$ cat src/rtl/cpu_pkg.sv
// Shared CPU constants: instruction width, NOP encoding and PC step.
package cpu_pkg;

  localparam int unsigned INSTR_W = 32;

  // addi x0, x0, 0
  localparam logic [INSTR_W-1:0] NOP_INSTR = 32'h0000_0013;

  // Byte distance between consecutive sequential fetches.
  localparam int unsigned PC_INC = 4;

endpackage : cpu_pkg

$ cat src/rtl/fetch_queue_mem.sv
// Queue storage: DEPTH entries of {pc, instr}, synchronous write, asynchronous read.
module fetch_queue_mem #(
  parameter int unsigned DEPTH = 4,
  parameter int unsigned W     = 64,
  parameter int unsigned AW    = 2
) (
  input  logic          clk_i,
  input  logic          we_i,
  input  logic [AW-1:0] waddr_i,
  input  logic [W-1:0]  wdata_i,
  input  logic [AW-1:0] raddr_i,
  output logic [W-1:0]  rdata_o
);

  // Contents carry no reset: validity is tracked by the controller's count.
  logic [W-1:0] mem_q [DEPTH];

  // Write one entry on a push.
  always_ff @(posedge clk_i) begin
    if (we_i) begin
      mem_q[waddr_i] <= wdata_i;
    end
  end

  // Head entry read is combinational so ID sees it in the cycle after the push.
  always_comb begin
    rdata_o = mem_q[raddr_i];
  end

endmodule : fetch_queue_mem

$ cat src/rtl/fetch_queue.sv
// Instruction fetch queue: fetches sequentially from a combinational instruction
// memory into a small FIFO feeding the ID stage; a flush redirects the fetch PC.
//
// Handshake toward ID: id_valid_o means the head entry is valid; stall_i acts as
// an inverted ready. The head is consumed (popped) on a cycle where id_valid_o=1
// and stall_i=0, unless flush_i=1, in which case the whole queue is discarded.
module fetch_queue
  import cpu_pkg::*;
#(
  parameter int unsigned       XLEN     = 32,
  parameter int unsigned       DEPTH    = 4,
  parameter logic [XLEN-1:0]   RESET_PC = '0
) (
  input  logic                       clk_i,
  input  logic                       rst_i,
  input  logic                       start_i,
  input  logic                       stall_i,
  input  logic                       flush_i,
  input  logic [XLEN-1:0]            redirect_pc_i,
  output logic [XLEN-1:0]            imem_addr_o,
  input  logic [INSTR_W-1:0]         imem_instr_i,
  output logic                       id_valid_o,
  output logic [XLEN-1:0]            id_pc_o,
  output logic [INSTR_W-1:0]         id_instr_o,
  output logic [$clog2(DEPTH):0]     count_o
);

  localparam int unsigned PW = $clog2(DEPTH);
  localparam int unsigned CW = PW + 1;
  localparam int unsigned EW = XLEN + INSTR_W;

  logic [XLEN-1:0] fetch_pc_q, fetch_pc_d;
  logic [PW-1:0]   wptr_q, wptr_d;
  logic [PW-1:0]   rptr_q, rptr_d;
  logic [CW-1:0]   count_q, count_d;

  logic            not_empty;
  logic            full;
  logic            push;
  logic            pop;
  logic [EW-1:0]   wr_entry;
  logic [EW-1:0]   rd_entry;

  // Push/pop decisions; flush suppresses both.
  always_comb begin
    not_empty = (count_q != '0);
    full      = (count_q == CW'(DEPTH));
    pop       = not_empty & ~stall_i & ~flush_i;
    push      = start_i & ~flush_i & (~full | pop);
    wr_entry  = {fetch_pc_q, imem_instr_i};
  end

  // Next-state for fetch PC, pointers and occupancy.
  always_comb begin
    fetch_pc_d = fetch_pc_q;
    wptr_d     = wptr_q;
    rptr_d     = rptr_q;
    count_d    = count_q;
    if (flush_i) begin
      fetch_pc_d = redirect_pc_i;
      wptr_d     = '0;
      rptr_d     = '0;
      count_d    = '0;
    end else begin
      if (push) begin
        // Wraps modulo 2^XLEN by construction.
        fetch_pc_d = fetch_pc_q + XLEN'(PC_INC);
        wptr_d     = wptr_q + PW'(1);
      end
      if (pop) begin
        rptr_d = rptr_q + PW'(1);
      end
      case ({push, pop})
        2'b10:   count_d = count_q + CW'(1);
        2'b01:   count_d = count_q - CW'(1);
        default: count_d = count_q;
      endcase
    end
  end

  // Control state registers with asynchronous active-low reset.
  always_ff @(posedge clk_i or negedge rst_i) begin
    if (!rst_i) begin
      fetch_pc_q <= RESET_PC;
      wptr_q     <= '0;
      rptr_q     <= '0;
      count_q    <= '0;
    end else begin
      fetch_pc_q <= fetch_pc_d;
      wptr_q     <= wptr_d;
      rptr_q     <= rptr_d;
      count_q    <= count_d;
    end
  end

  fetch_queue_mem #(
    .DEPTH (DEPTH),
    .W     (EW),
    .AW    (PW)
  ) u_mem (
    .clk_i   (clk_i),
    .we_i    (push),
    .waddr_i (wptr_q),
    .wdata_i (wr_entry),
    .raddr_i (rptr_q),
    .rdata_o (rd_entry)
  );

  // Outputs: head comes from storage only; empty queue presents a NOP at PC 0.
  always_comb begin
    imem_addr_o = fetch_pc_q;
    id_valid_o  = not_empty;
    count_o     = count_q;
    if (not_empty) begin
      id_pc_o    = rd_entry[EW-1:INSTR_W];
      id_instr_o = rd_entry[INSTR_W-1:0];
    end else begin
      id_pc_o    = '0;
      id_instr_o = NOP_INSTR;
    end
  end

endmodule : fetch_queue

$ cat config.mk
export PLATFORM = asap7
export DESIGN_NAME = fetch_queue
export DESIGN_NICKNAME = d
export VERILOG_FILES = /design/src/rtl/cpu_pkg.sv /design/src/rtl/fetch_queue_mem.sv /design/src/rtl/fetch_queue.sv
export SDC_FILE = /design/constraint.sdc
export NUM_CORES = 1
export LEC_CHECK = 0
export ABC_AREA = 1
export BUFFER_PORTS_ARGS = -buffer_cell BUFx2_ASAP7_75t_R
export CELL_PAD_IN_SITES_DETAIL_PLACEMENT = 0
export CELL_PAD_IN_SITES_GLOBAL_PLACEMENT = 2
export CORE_ASPECT_RATIO = 2
export CORE_MARGIN = 3
export CORE_UTILIZATION = 39
export CORNER = TC
export CTS_BUF_LIST = BUFx16f_ASAP7_75t_R
export DETAILED_ROUTE_END_ITERATION = 6
export GPL_TIMING_DRIVEN = 0
export PLACE_DENSITY = 0.87
export SYNTH_ARGS = -nofsm -noshare
export SYNTH_HDL_FRONTEND = slang
export SYNTH_SLANG_ARGS = --single-unit
$ cat constraint.sdc
# times in ps, capacitances in fF
create_clock -name clk_i -period 430 [get_ports clk_i]
set_clock_uncertainty 10 [all_clocks]
set_input_delay 107.5 -clock clk_i [delete_from_list [all_inputs] [get_ports clk_i]]
set_output_delay 107.5 -clock clk_i [all_outputs]
set_load 2 [all_outputs]
# Yosys cells after proc, flatten, opt, wreduce, memory -nomap -nowiden
# Memories as Yosys holds them, arrays and structs flattened.
# Cells that the tools add are included.
dict set report classes {
  addsub 5
  eq_ne 3
  n_reduce_logical 4
  muxes 12
  n_bitwise 8
}
# cell count
set ops {}
lappend ops {{$mux 32} 4}
lappend ops {{$add 32x3->32 const B} 1}
lappend ops {{$mux 2} 4}
lappend ops {{$pmux 3 s2} 1}
lappend ops {{$reduce_bool 3->1} 2}
lappend ops {{$add 2x1->2 const B} 2}
lappend ops {{$and 1x1->1} 4}
lappend ops {{$reduce_bool 2->1} 2}
lappend ops {{$add 3x1->3 const B} 1}
lappend ops {{$eq 3x3->1 const B} 1}
lappend ops {{$mux 3} 1}
lappend ops {{$not 1->1} 3}
lappend ops {{$sub 3x1->3 const B} 1}
lappend ops {{$eq 2x1->1 const B} 1}
lappend ops {{$eq 2x2->1 const B} 1}
lappend ops {{$mux 1} 2}
lappend ops {{$or 1x1->1} 1}
dict set report word_totals {
  output_inout_bits 100
  regBits 39
  ram_bits 256
  n_memories 1
  wordCells 37
}
# name depth word_bits rd rd_ports_with_merged_regs write_ports line_no
set mem_list {}
lappend mem_list {u_mem.mem_q 4 64 1 0 1 fetch_queue_mem.sv:16} ;# logic [W-1:0] mem_q [DEPTH];

# Logic depth before layout (Yosys ltp)
# Gate-level depths: netlist of run 1.
dict set report depth {
  word_depth 8
  depth_mapped 11
  ltp_nobuf 8
}

# By module
# Synthesis of run 1 repeated with hierarchy kept, for this count alone.
dict set report unflattened {
  cells_unflattened 2213
  area_unflattened_um2 283.071
}
# mod n_inst cells_per_inst area_per_inst_um2
set modules_own_cells {}
lappend modules_own_cells {fetch_queue_mem 1 1814 233.703}
lappend modules_own_cells {fetch_queue 1 399 49.368}

# Worst setup path after synthesis of run 1
# No wires, ideal clock.
dict set report synth_timing {
  kind {input to register}
  startpoint {in start_i}
  endpoint {mem u_mem.mem_q[3][56]}
  setup_slack_ps 84.2
  t_arrival_ps 315.8
  n_path_buf 2
  stages 8
  path_cell_list {INVx1 -> NOR2x1 -> OAI21x1 -> OR3x1 -> BUFx2 -> BUFx2 -> NAND2x1 -> OA21x2}
}
dict set report synth_between {
  elab_chain_len 4
}
# item line_no
set synth_lines {}
lappend synth_lines {{start, declared} fetch_queue.sv:16} ;# input logic start_i,
lappend synth_lines {{$and 1x1->1 (2 in a row)} fetch_queue.sv:49} ;# push = start_i & ~flush_i & (~full | pop);
lappend synth_lines {{$mux 1} fetch_queue_mem.sv:20} ;# if (we_i) begin
lappend synth_lines {{$mux 1 (implied by the code)} fetch_queue_mem.sv:21} ;# mem_q[waddr_i] <= wdata_i;
lappend synth_lines {{end, declared} fetch_queue_mem.sv:16}
# No other way between the ends.

# Worst setup path in the final report of run 1
dict set report layout_timing {
  startpoint {reg rptr_q[1]}
  endpoint {out id_instr_o[26]}
}
dict set report layout_between {
  elab_chain_len 2
}
# item line_no
set layout_lines {}
lappend layout_lines {{start, declared} fetch_queue.sv:34} ;# logic [PW-1:0] rptr_q, rptr_d;
lappend layout_lines {{start signal, assigned} fetch_queue.sv:91} ;# rptr_q <= rptr_d;
lappend layout_lines {{$mem_v2 4x64} n/a}
lappend layout_lines {{$mux 32} fetch_queue.sv:114} ;# if (not_empty) begin
lappend layout_lines {{end, declared} fetch_queue.sv:24} ;# output logic [INSTR_W-1:0] id_instr_o,
# No other way between the ends.

==> impl_results.md, run 1 <==
* Clock sinks at a little under 300
* Via count at around 15k
* Fin. Hold Viols at 0
* Pre-antenna DRT Iters at 4
* Worst Setup End Kind: output port
* Xor and xnor area share after synthesis at less than 1%
* Most numerous cell in the Yosys netlist: AO21x1
* Hold Crit Class: in -> reg
* Worst-path fanout max at 10
* GP Congestion at 0.564
* Deepest clock path buffer count at 3
* Seq pwr share at ~45%
* Global-route wire length before repair at about 8 mm
* FILL cells at ~2.8k
* Detailed-route vias per instance at approximately 7.2
* WS Path Type: reg -> out
* PwrDens at 13400 nW/um^2
* Syn Std Cell Area at between 200 and 250 um^2
* Antenna cells at 0
* Cell row count at between 100 and 150
* Startpoint Class: flip-flop
* Clock share of power at 17.8%
* Max Transition Viols Final at 0
* Area delta synth->final at 15.1%
* Avg Cell Area, Syn at ~0.13 um^2
* Initial Util at roughly two fifths
* Max Cap Viol at 0
* WL final at 5.62 mm
* Sw Share at 31.9%
* Seq/Total Area, Yosys at between 40% and 50%
* Worst EP required at between 300 and 400 ps
* Yosys top cell by area: DFFHQNx1
* DRC Markers at 0
* Setup-failing EPs final at 0
* Worst VDD drop at about 6.8 mV
* Worst Max-Slew Pin Slew at 230 ps
* Largest net degree at the start of global routing at 40
* Fin crit share at a little over nine tenths
* Antenna Nets Post-Route at 0
* Comb power frac at a little under two fifths
* Iteration-0 DRC Markers at between 150 and 200
* DIE AREA at 855 um^2
* Synth Instances at roughly 1.6k
* Yosys top cell area share at 36.3%
* Top_reg_cell synth: DFFHQNx1
* Internal at roughly 2.2 mW
* Register bit total from synthesis at 295
* CTS tree: done
* Worst EP arrival at about 300 ps
* Post-synth top cells: AO21x1 (331), DFFHQNx1 (256), NAND2x1 (240), OA21x2 (188), NOR2x1 (135)
* Clock-pin slew on the worst setup and hold paths at approximately 20 ps
* Port-buffer cells at 168
* Final TNS setup at 0 ps
* Post-DR wirelength/cell at 2.76 um
* Share of cells above drive strength 1 at approximately 30%
* RSZ-0062 raised after global routing: yes
* YS warnings at 1
* Skew-Pair Late Insertion Delay at 71 ps
* Synth top area cells: DFFHQNx1 (36%), AO21x1 (14%), NAND2x1 (10%), OA21x2 (9.3%), DFFASRHQNx1 (7.2%)
* Post-synth cell types at 31
* Nets at about 1.9k
* Vert. Die Dim at 38.5 um
* Die Wd at 22.2 um
* DP Wirelength at approximately 4.3 mm
* Total power at ~3.2 mW
* Main combinational cell family by area after synthesis: compound AO/OA/AOI/OAI gates
* Vias in the first global route at 13.8k
* CTS buffer count at 16
* Min Tclk post-route at between 400 and 500 ps
* # IOs at 169
* Status: finished, final reports clean
* Simple-gate share of the synthesized area at between 10% and 20%
* Clk root buf: BUFx16f
* Adder-cell area share of the yosys netlist at 0%
* Relative slew slack at roughly 28%
* Compound-Gate Fraction of Synth Area at between 30% and 40%
* Fmax at between 2 and 2.5 GHz
* H-Tree Level Count at 1
* Hold_buf cts at 0
* Psw at 1.01 mW
* Tot GR Track Use at around 7.6%
* Remaining Overflow, GRT at 0
* Core Area at about 520 um^2
* Leak at approximately 200 nW
* Synth async-reset ratio at roughly an eighth
## power by group through the flow
stage	registers, mW	clock network, mW	logic [mW]
floorplan	1.43	0	0.908
global placement	1.44	0	1.14
detailed placement	1.45	0	1.14
CTS	1.42	0.569	1.17
global route	1.43	0.590	1.25
finish	1.42	0.563	1.18
## registers in the layout, indices dropped and copies added, names as in the netlist
name,flops
rptr_q,2
u_mem.mem_q,256
wptr_q,2
count_o,3
imem_addr_o,32
## area by class of cell
| class | instances | area (um^2) | area share [%] |
|---|---|---|---|
| flip-flops and latches | 295 | 89.4 | 37.8 |
| well taps | 238 | 6.94 | 2.93 |
| plain buffers | 115 | 12.4 | 5.26 |
| clock inverters | 11 | 0.846 | 0.357 |
| inverters | 73 | 3.38 | 1.43 |
| repair inverters | 2 | 0.117 | 0.0493 |
| clock buffers | 17 | 5.45 | 2.30 |
| tie cells | 39 | 1.71 | 0.721 |
| multi-input cells | 1072 | 103 | 43.5 |
| repair buffers | 176 | 13.3 | 5.60 |
## routing by layer
layer  GRT usage [%]  routed length, um  up-vias
M1                 -                  -     5627
M2              14.5               1920     8205
M3              17.7               3040      702
M4              2.49                516      106
M5              1.41                135        0
M6                 0                  0        0
M7                 0                  0        -
## layout by cell type, fill, tap and decap left out, types with 2 or more instances in the layout
cell and count:
DFFASRHQNx1 39, OR3x1 5, DFFHQNx1 256, AO21x2 10
BUFx12f 10, OR2x2 2, OA21x2 188, OAI22x1 3
AOI21x1 64, BUFx4f 13, NOR2x1 135, OAI21x1 38
NAND2x1 240, BUFx16f 17, BUFx6f 18, AO21x1 331
INVx1 73, NOR3x1 3, BUFx2 202, INVx2 6
TIEHIx1 39, AND2x2 7, AO221x1 3, XOR2x2 9
BUFx3 48, INVx4 3, NAND3x1 6, AOI22x1 22
INVx3 3
## per-stage QoR
stage          utilization [%]  cell area, um^2  setup WS [ps]  std cells  hold WS [ps]
3_3_place_gp              43.5              226           8.46       2000          54.5
3_5_place_dp              43.5              226           7.82       2000          54.4
4_1_cts                   45.1              235          -3.12       2037          37.7
2_1_floorplan                -              207           84.2       1594          53.4
5_1_grt                   45.5              237          -2.33       2038          40.4
6_report                  45.5              237           9.82       2038          42.4
## cell families (layout without fill, tap and decap cells)
kind of cell | Yosys count | in the layout
AOI/OAI and AO/OA | 662 | 662
and+or+nand+nor | 401 | 401
DFF | 295 | 295
buffers and inverters | 188 | 394
xor gates and xnor gates | 9 | 9
other | 1 | 39
## worst paths after layout
kind | start | end | slack [ps] | depth (start not counted)
worst max-delay path | rptr_q[1]$_DFFE_PN0P_ | id_instr_o[26] | 10 | 7
worst min-delay path | redirect_pc_i[16] | imem_addr_o[16]$_DFFE_PN0P_ | 42 | 3
worst max register to register | count_o[1]$_DFFE_PN0P_ | u_mem.mem_q[2][10]$_DFFE_PP_ | 38 | 8
worst min register to register | u_mem.mem_q[2][28]$_DFFE_PP_ | u_mem.mem_q[2][28]$_DFFE_PP_ | 55 | 2
max in group asynchronous | rst_i | imem_addr_o[26]$_DFFE_PN0P_ | 298 | 1
min in group asynchronous | rst_i | imem_addr_o[1]$_DFFE_PN0P_ | 47 | 1
## timing repair
| item | 4_1_cts | 5_1_grt |
|---|---|---|
| gates resized for setup | 54 | 52 |
| endpoints found under the setup margin | 64 | 60 |
| cloned | 2 | 1 |
| setup buffers | 7 | 0 |
| pin swaps | 1 | 1 |
## critical path, cell delays in order (launching register included)
cell and delay, ps:
DFFASRHQNx1 58, BUFx3 27, BUFx4f 29, BUFx6f 26
AO21x1 25, AO21x1 24, AOI21x1 13, BUFx2 24
Note: power is estimated with default switching activity, not from simulation.
==> inputs of run 2 (changes only) <==
Settings changed: ABC_AREA 1 to unset, CTS_CLUSTER_DIAMETER set to 10, PLACE_DENSITY 0.87 to 0.88.
==> run 2 against run 1 <==
Net effect: critical endpoint is now id_instr_o[14]; critical path type unchanged; largest cell class unchanged; count of clock-buffer cells in the layout rose by 1; critical path depth did not move; sequential cell count did not move; largest power group unchanged.
==> impl_results.md, run 2 <==
* Min Tclk post-route at 423 ps (was 420 ps)
* Syn Std Cell Area at 207 um^2 (was 206 um^2)
* WHS at 43.2 ps (was 42.4 ps)
* Remaining Overflow, GRT at 0 (unchanged)
* Hold Crit Class: reg -> reg (was in -> reg)
* Synth Instances at 1626 (was 1556)
* DIE AREA at 860 um^2 (was 855 um^2)
* Post-DR wirelength/cell at 2.80 um (was 2.76 um)
* Detailed-route vias per instance at 7.15 (was 7.18)
* Place WS at 11.7 ps (was 7.82 ps)
* Relative slew slack at 41.3% (was 28.3%)
* Placed insts at 2068 (was 2000)
* Clock sinks at 295 (unchanged)
* Fin cells at 2104 (was 2038)
* Vert. Die Dim at 38.6 um (was 38.5 um)
* PwrDens at 10100 nW/um^2 (was 13400 nW/um^2)
* Antenna Nets Post-Route at 0 (unchanged)
* Post-synth top cells: DFFHQNx1 (256), NAND2x1 (198), INVx1 (174), AO21x1 (168), AND2x2 (135) (was AO21x1 (331), DFFHQNx1 (256), NAND2x1 (240), OA21x2 (188), NOR2x1 (135))
* Largest register FFs at 256 (unchanged)
* Iteration-0 DRC Markers at 294 (was 199)
* Leak at 225 nW (was 198 nW)
* Post-layout util at 46.0% (was 45.5%)
* Clock-pin slew on the worst setup and hold paths at 20 ps (about the same)
* Commonest non-fill, non-tap cells in the layout: DFFHQNx1 (256), BUFx2 (222), NAND2x1 (197), INVx1 (177), AO21x1 (168) (was AO21x1 (331), DFFHQNx1 (256), NAND2x1 (240), BUFx2 (202), OA21x2 (188))
* Setup-failing EPs final at 0 (unchanged)
* DRC Markers at 0 (unchanged)
* Yosys top cell by area: DFFHQNx1 (unchanged)
* Most numerous cell in the Yosys netlist: DFFHQNx1 (was AO21x1)
* Postcts setup bufs at 0 (was 7)
* Initial Util at 39.6% (was 39.5%)
* Deepest clock path buffer count at 3 (unchanged)
* Worst EP arrival at 305 ps (was 303 ps)
* YS warnings at 1 (unchanged)
* Final setup margin at 7.06 ps (was 9.82 ps)
* Yosys top cell area share at 36.1% (was 36.3%)
* Worst VDD drop at 7.93 mV (was 6.79 mV)
* Worst Max-Slew Pin Slew at 188 ps (was 230 ps)
* Final TNS setup at 0 ps (unchanged)
* CTS buffer count at 16 (unchanged)
* CTS tree: done (unchanged)
* Antenna cells at 0 (unchanged)
* Cell row count at 119 (unchanged)
* Pre-antenna DRT Iters at 4 (unchanged)
* Tot GR Track Use at 7.83% (was 7.55%)
* Worst Setup End Kind: output port (unchanged)
* Seq/Total Area, Yosys at 43.2% (was 43.5%)
* Area delta synth->final at 16.1% (was 15.1%)
* Largest reg by FF count: u_mem.mem_q (unchanged)
* Worst R2R Setup Slack at 62 ps (was 38 ps)
* Max Cap Viol at 0 (unchanged)
* M3 routed WL at 3.19 mm (was 3.04 mm)
* Fmax at 2.36 GHz (was 2.38 GHz)
* Share of cells above drive strength 1 at 40.8% (was 30.1%)
* FILL cells at 2818 (was 2811)
* Status: finished, final reports clean (unchanged)
* Clk root buf: BUFx16f (unchanged)
* WL final at 5.89 mm (was 5.62 mm)
* Top_reg_cell synth: DFFHQNx1 (unchanged)
* Startpoint Class: flip-flop (unchanged)
* Largest net degree at the start of global routing at 40 (unchanged)
* Via count at 15.0k (was 14.6k)
* WS Path Type: reg -> out (unchanged)
* Routed wl M4 at 571 um (was 516 um)
* Synth async-reset ratio at 13.2% (unchanged)
* Post-synth cell types at 34 (was 31)
* Nets at 1926 (was 1859)
* Most common cell after layout, fill and taps aside: DFFHQNx1 (was AO21x1)
* Avg Cell Area, Syn at 0.127 um^2 (was 0.132 um^2)
* Fin. Hold Viols at 0 (unchanged)
* DP Wirelength at 4.45 mm (was 4.26 mm)
* Worst EP required at 313 ps (about the same)
* # IOs at 169 (unchanged)
* Area occupied by multi-input gates at 99.0 um^2 (was 103 um^2)
* Storage element area at 89.4 um^2 (unchanged)
* Hold_buf cts at 0 (unchanged)
* GP Congestion at 0.568 (was 0.564)
* Vias in the first global route at 14.1k (was 13.8k)
* Skew-Pair Late Insertion Delay at 73 ps (was 71 ps)
* Max Transition Viols Final at 0 (unchanged)
* Core Area at 522 um^2 (was 521 um^2)
* RSZ-0062 raised after global routing: yes (unchanged)
* Fin crit share at 98.4% (was 97.7%)
* H-Tree Level Count at 1 (unchanged)
* Register bit total from synthesis at 295 (unchanged)
* WL M2 at 1.98 mm (was 1.92 mm)
* Die Wd at 22.3 um (was 22.2 um)
* Worst-path fanout max at 10 (unchanged)
* Global-route wire length before repair at 8.47 mm (was 8.17 mm)
* Synth top area cells: DFFHQNx1 (36%), NAND2x1 (8.4%), OA211x2 (7.4%), DFFASRHQNx1 (7.1%), AO21x1 (7.1%) (was DFFHQNx1 (36%), AO21x1 (14%), NAND2x1 (10%), OA21x2 (9.3%), DFFASRHQNx1 (7.2%))
* Port-buffer cells at 166 (was 168)
## run 2: changes by cell type after synthesis, moves of 42 or more
cell and delta:
NOR2x1 -62, NAND2x1 -42, AND2x2 +128, OA21x2 -59, INVx1 +103, BUFx2 +48, AO21x1 -163, OA211x2 +131
## run 2: through the flow
stage	area, um^2	power (mW)
after floorplan	209	1.70
after global placement	228	1.83
after detailed placement	228	1.84
after CTS	236	2.42
after global routing	240	2.51
final	240	2.44
## run 2: area by class of cell
type,instances,share of cell area (%)
Inverter,176,3.25
Clock inverter,9,0.243
Buffer,144,5.97
Timing Repair Buffer,175,6.12
Multi-Input combinational cell,1010,41.2
Tie cell,39,0.710
Sequential cell,295,37.2
Clock buffer,18,2.40
Tap cell,238,2.89
## run 2: power by group
group          internal, mW  total (mW)  switching, mW
clock                 0.296       0.585          0.289
sequential             1.08        1.20          0.112
combinational         0.350       0.656          0.306
## run 2: timing repair
| item | CTS | global route |
|---|---|---|
| endpoints found under the hold margin | 0 | 0 |
| cloned | 0 | 9 |
| pin swaps | 0 | 3 |
| setup endpoints to repair | 65 | 59 |
| resized for setup | 79 | 92 |
## run 2: path summary, 6_finish.rpt
| kind | startpoint | end | cells after the start |
|---|---|---|---|
| setup reg to reg | imem_addr_o[4]$_DFFE_PN0P_ | imem_addr_o[31]$_DFFE_PN0P_ | 6 |
| min in group asynchronous | rst_i | imem_addr_o[11]$_DFFE_PN0P_ | 1 |
| hold / removal | u_mem.mem_q[2][41]$_DFFE_PP_ | u_mem.mem_q[2][41]$_DFFE_PP_ | 1 |
| setup / recovery | rptr_q[0]$_DFFE_PN0P_ | id_instr_o[14] | 7 |
| hold reg to reg | u_mem.mem_q[2][41]$_DFFE_PP_ | u_mem.mem_q[2][41]$_DFFE_PP_ | 1 |
| max in group asynchronous | rst_i | imem_addr_o[14]$_DFFE_PN0P_ | 1 |
## run 2: per-layer routing
layer  vias up  GRT usage [%]
M1        5796              -
M2        8455           14.8
M3         698           18.2
M4          89           2.91
M5           2           1.65
M6           0              0
M7           -              0
## run 2: kinds of logic after synthesis
family	count (synthesis)	synth area share [%]
xor gates and xnor gates	7	0.549
buffers and inverters	320	9.05
DFF	295	43.2
other	1	0.0211
and+or+nand+nor	475	20.4
AOI/OAI and AO/OA	528	26.8
## run 2: worst max-delay path, stage by stage (launching register included)
cell	delay [ps]
DFFASRHQNx1	60
BUFx6f	28
BUFx12f	24
BUFx12f	23
NAND2x1	10
OA211x2	37
OA21x2	24
BUFx3	19
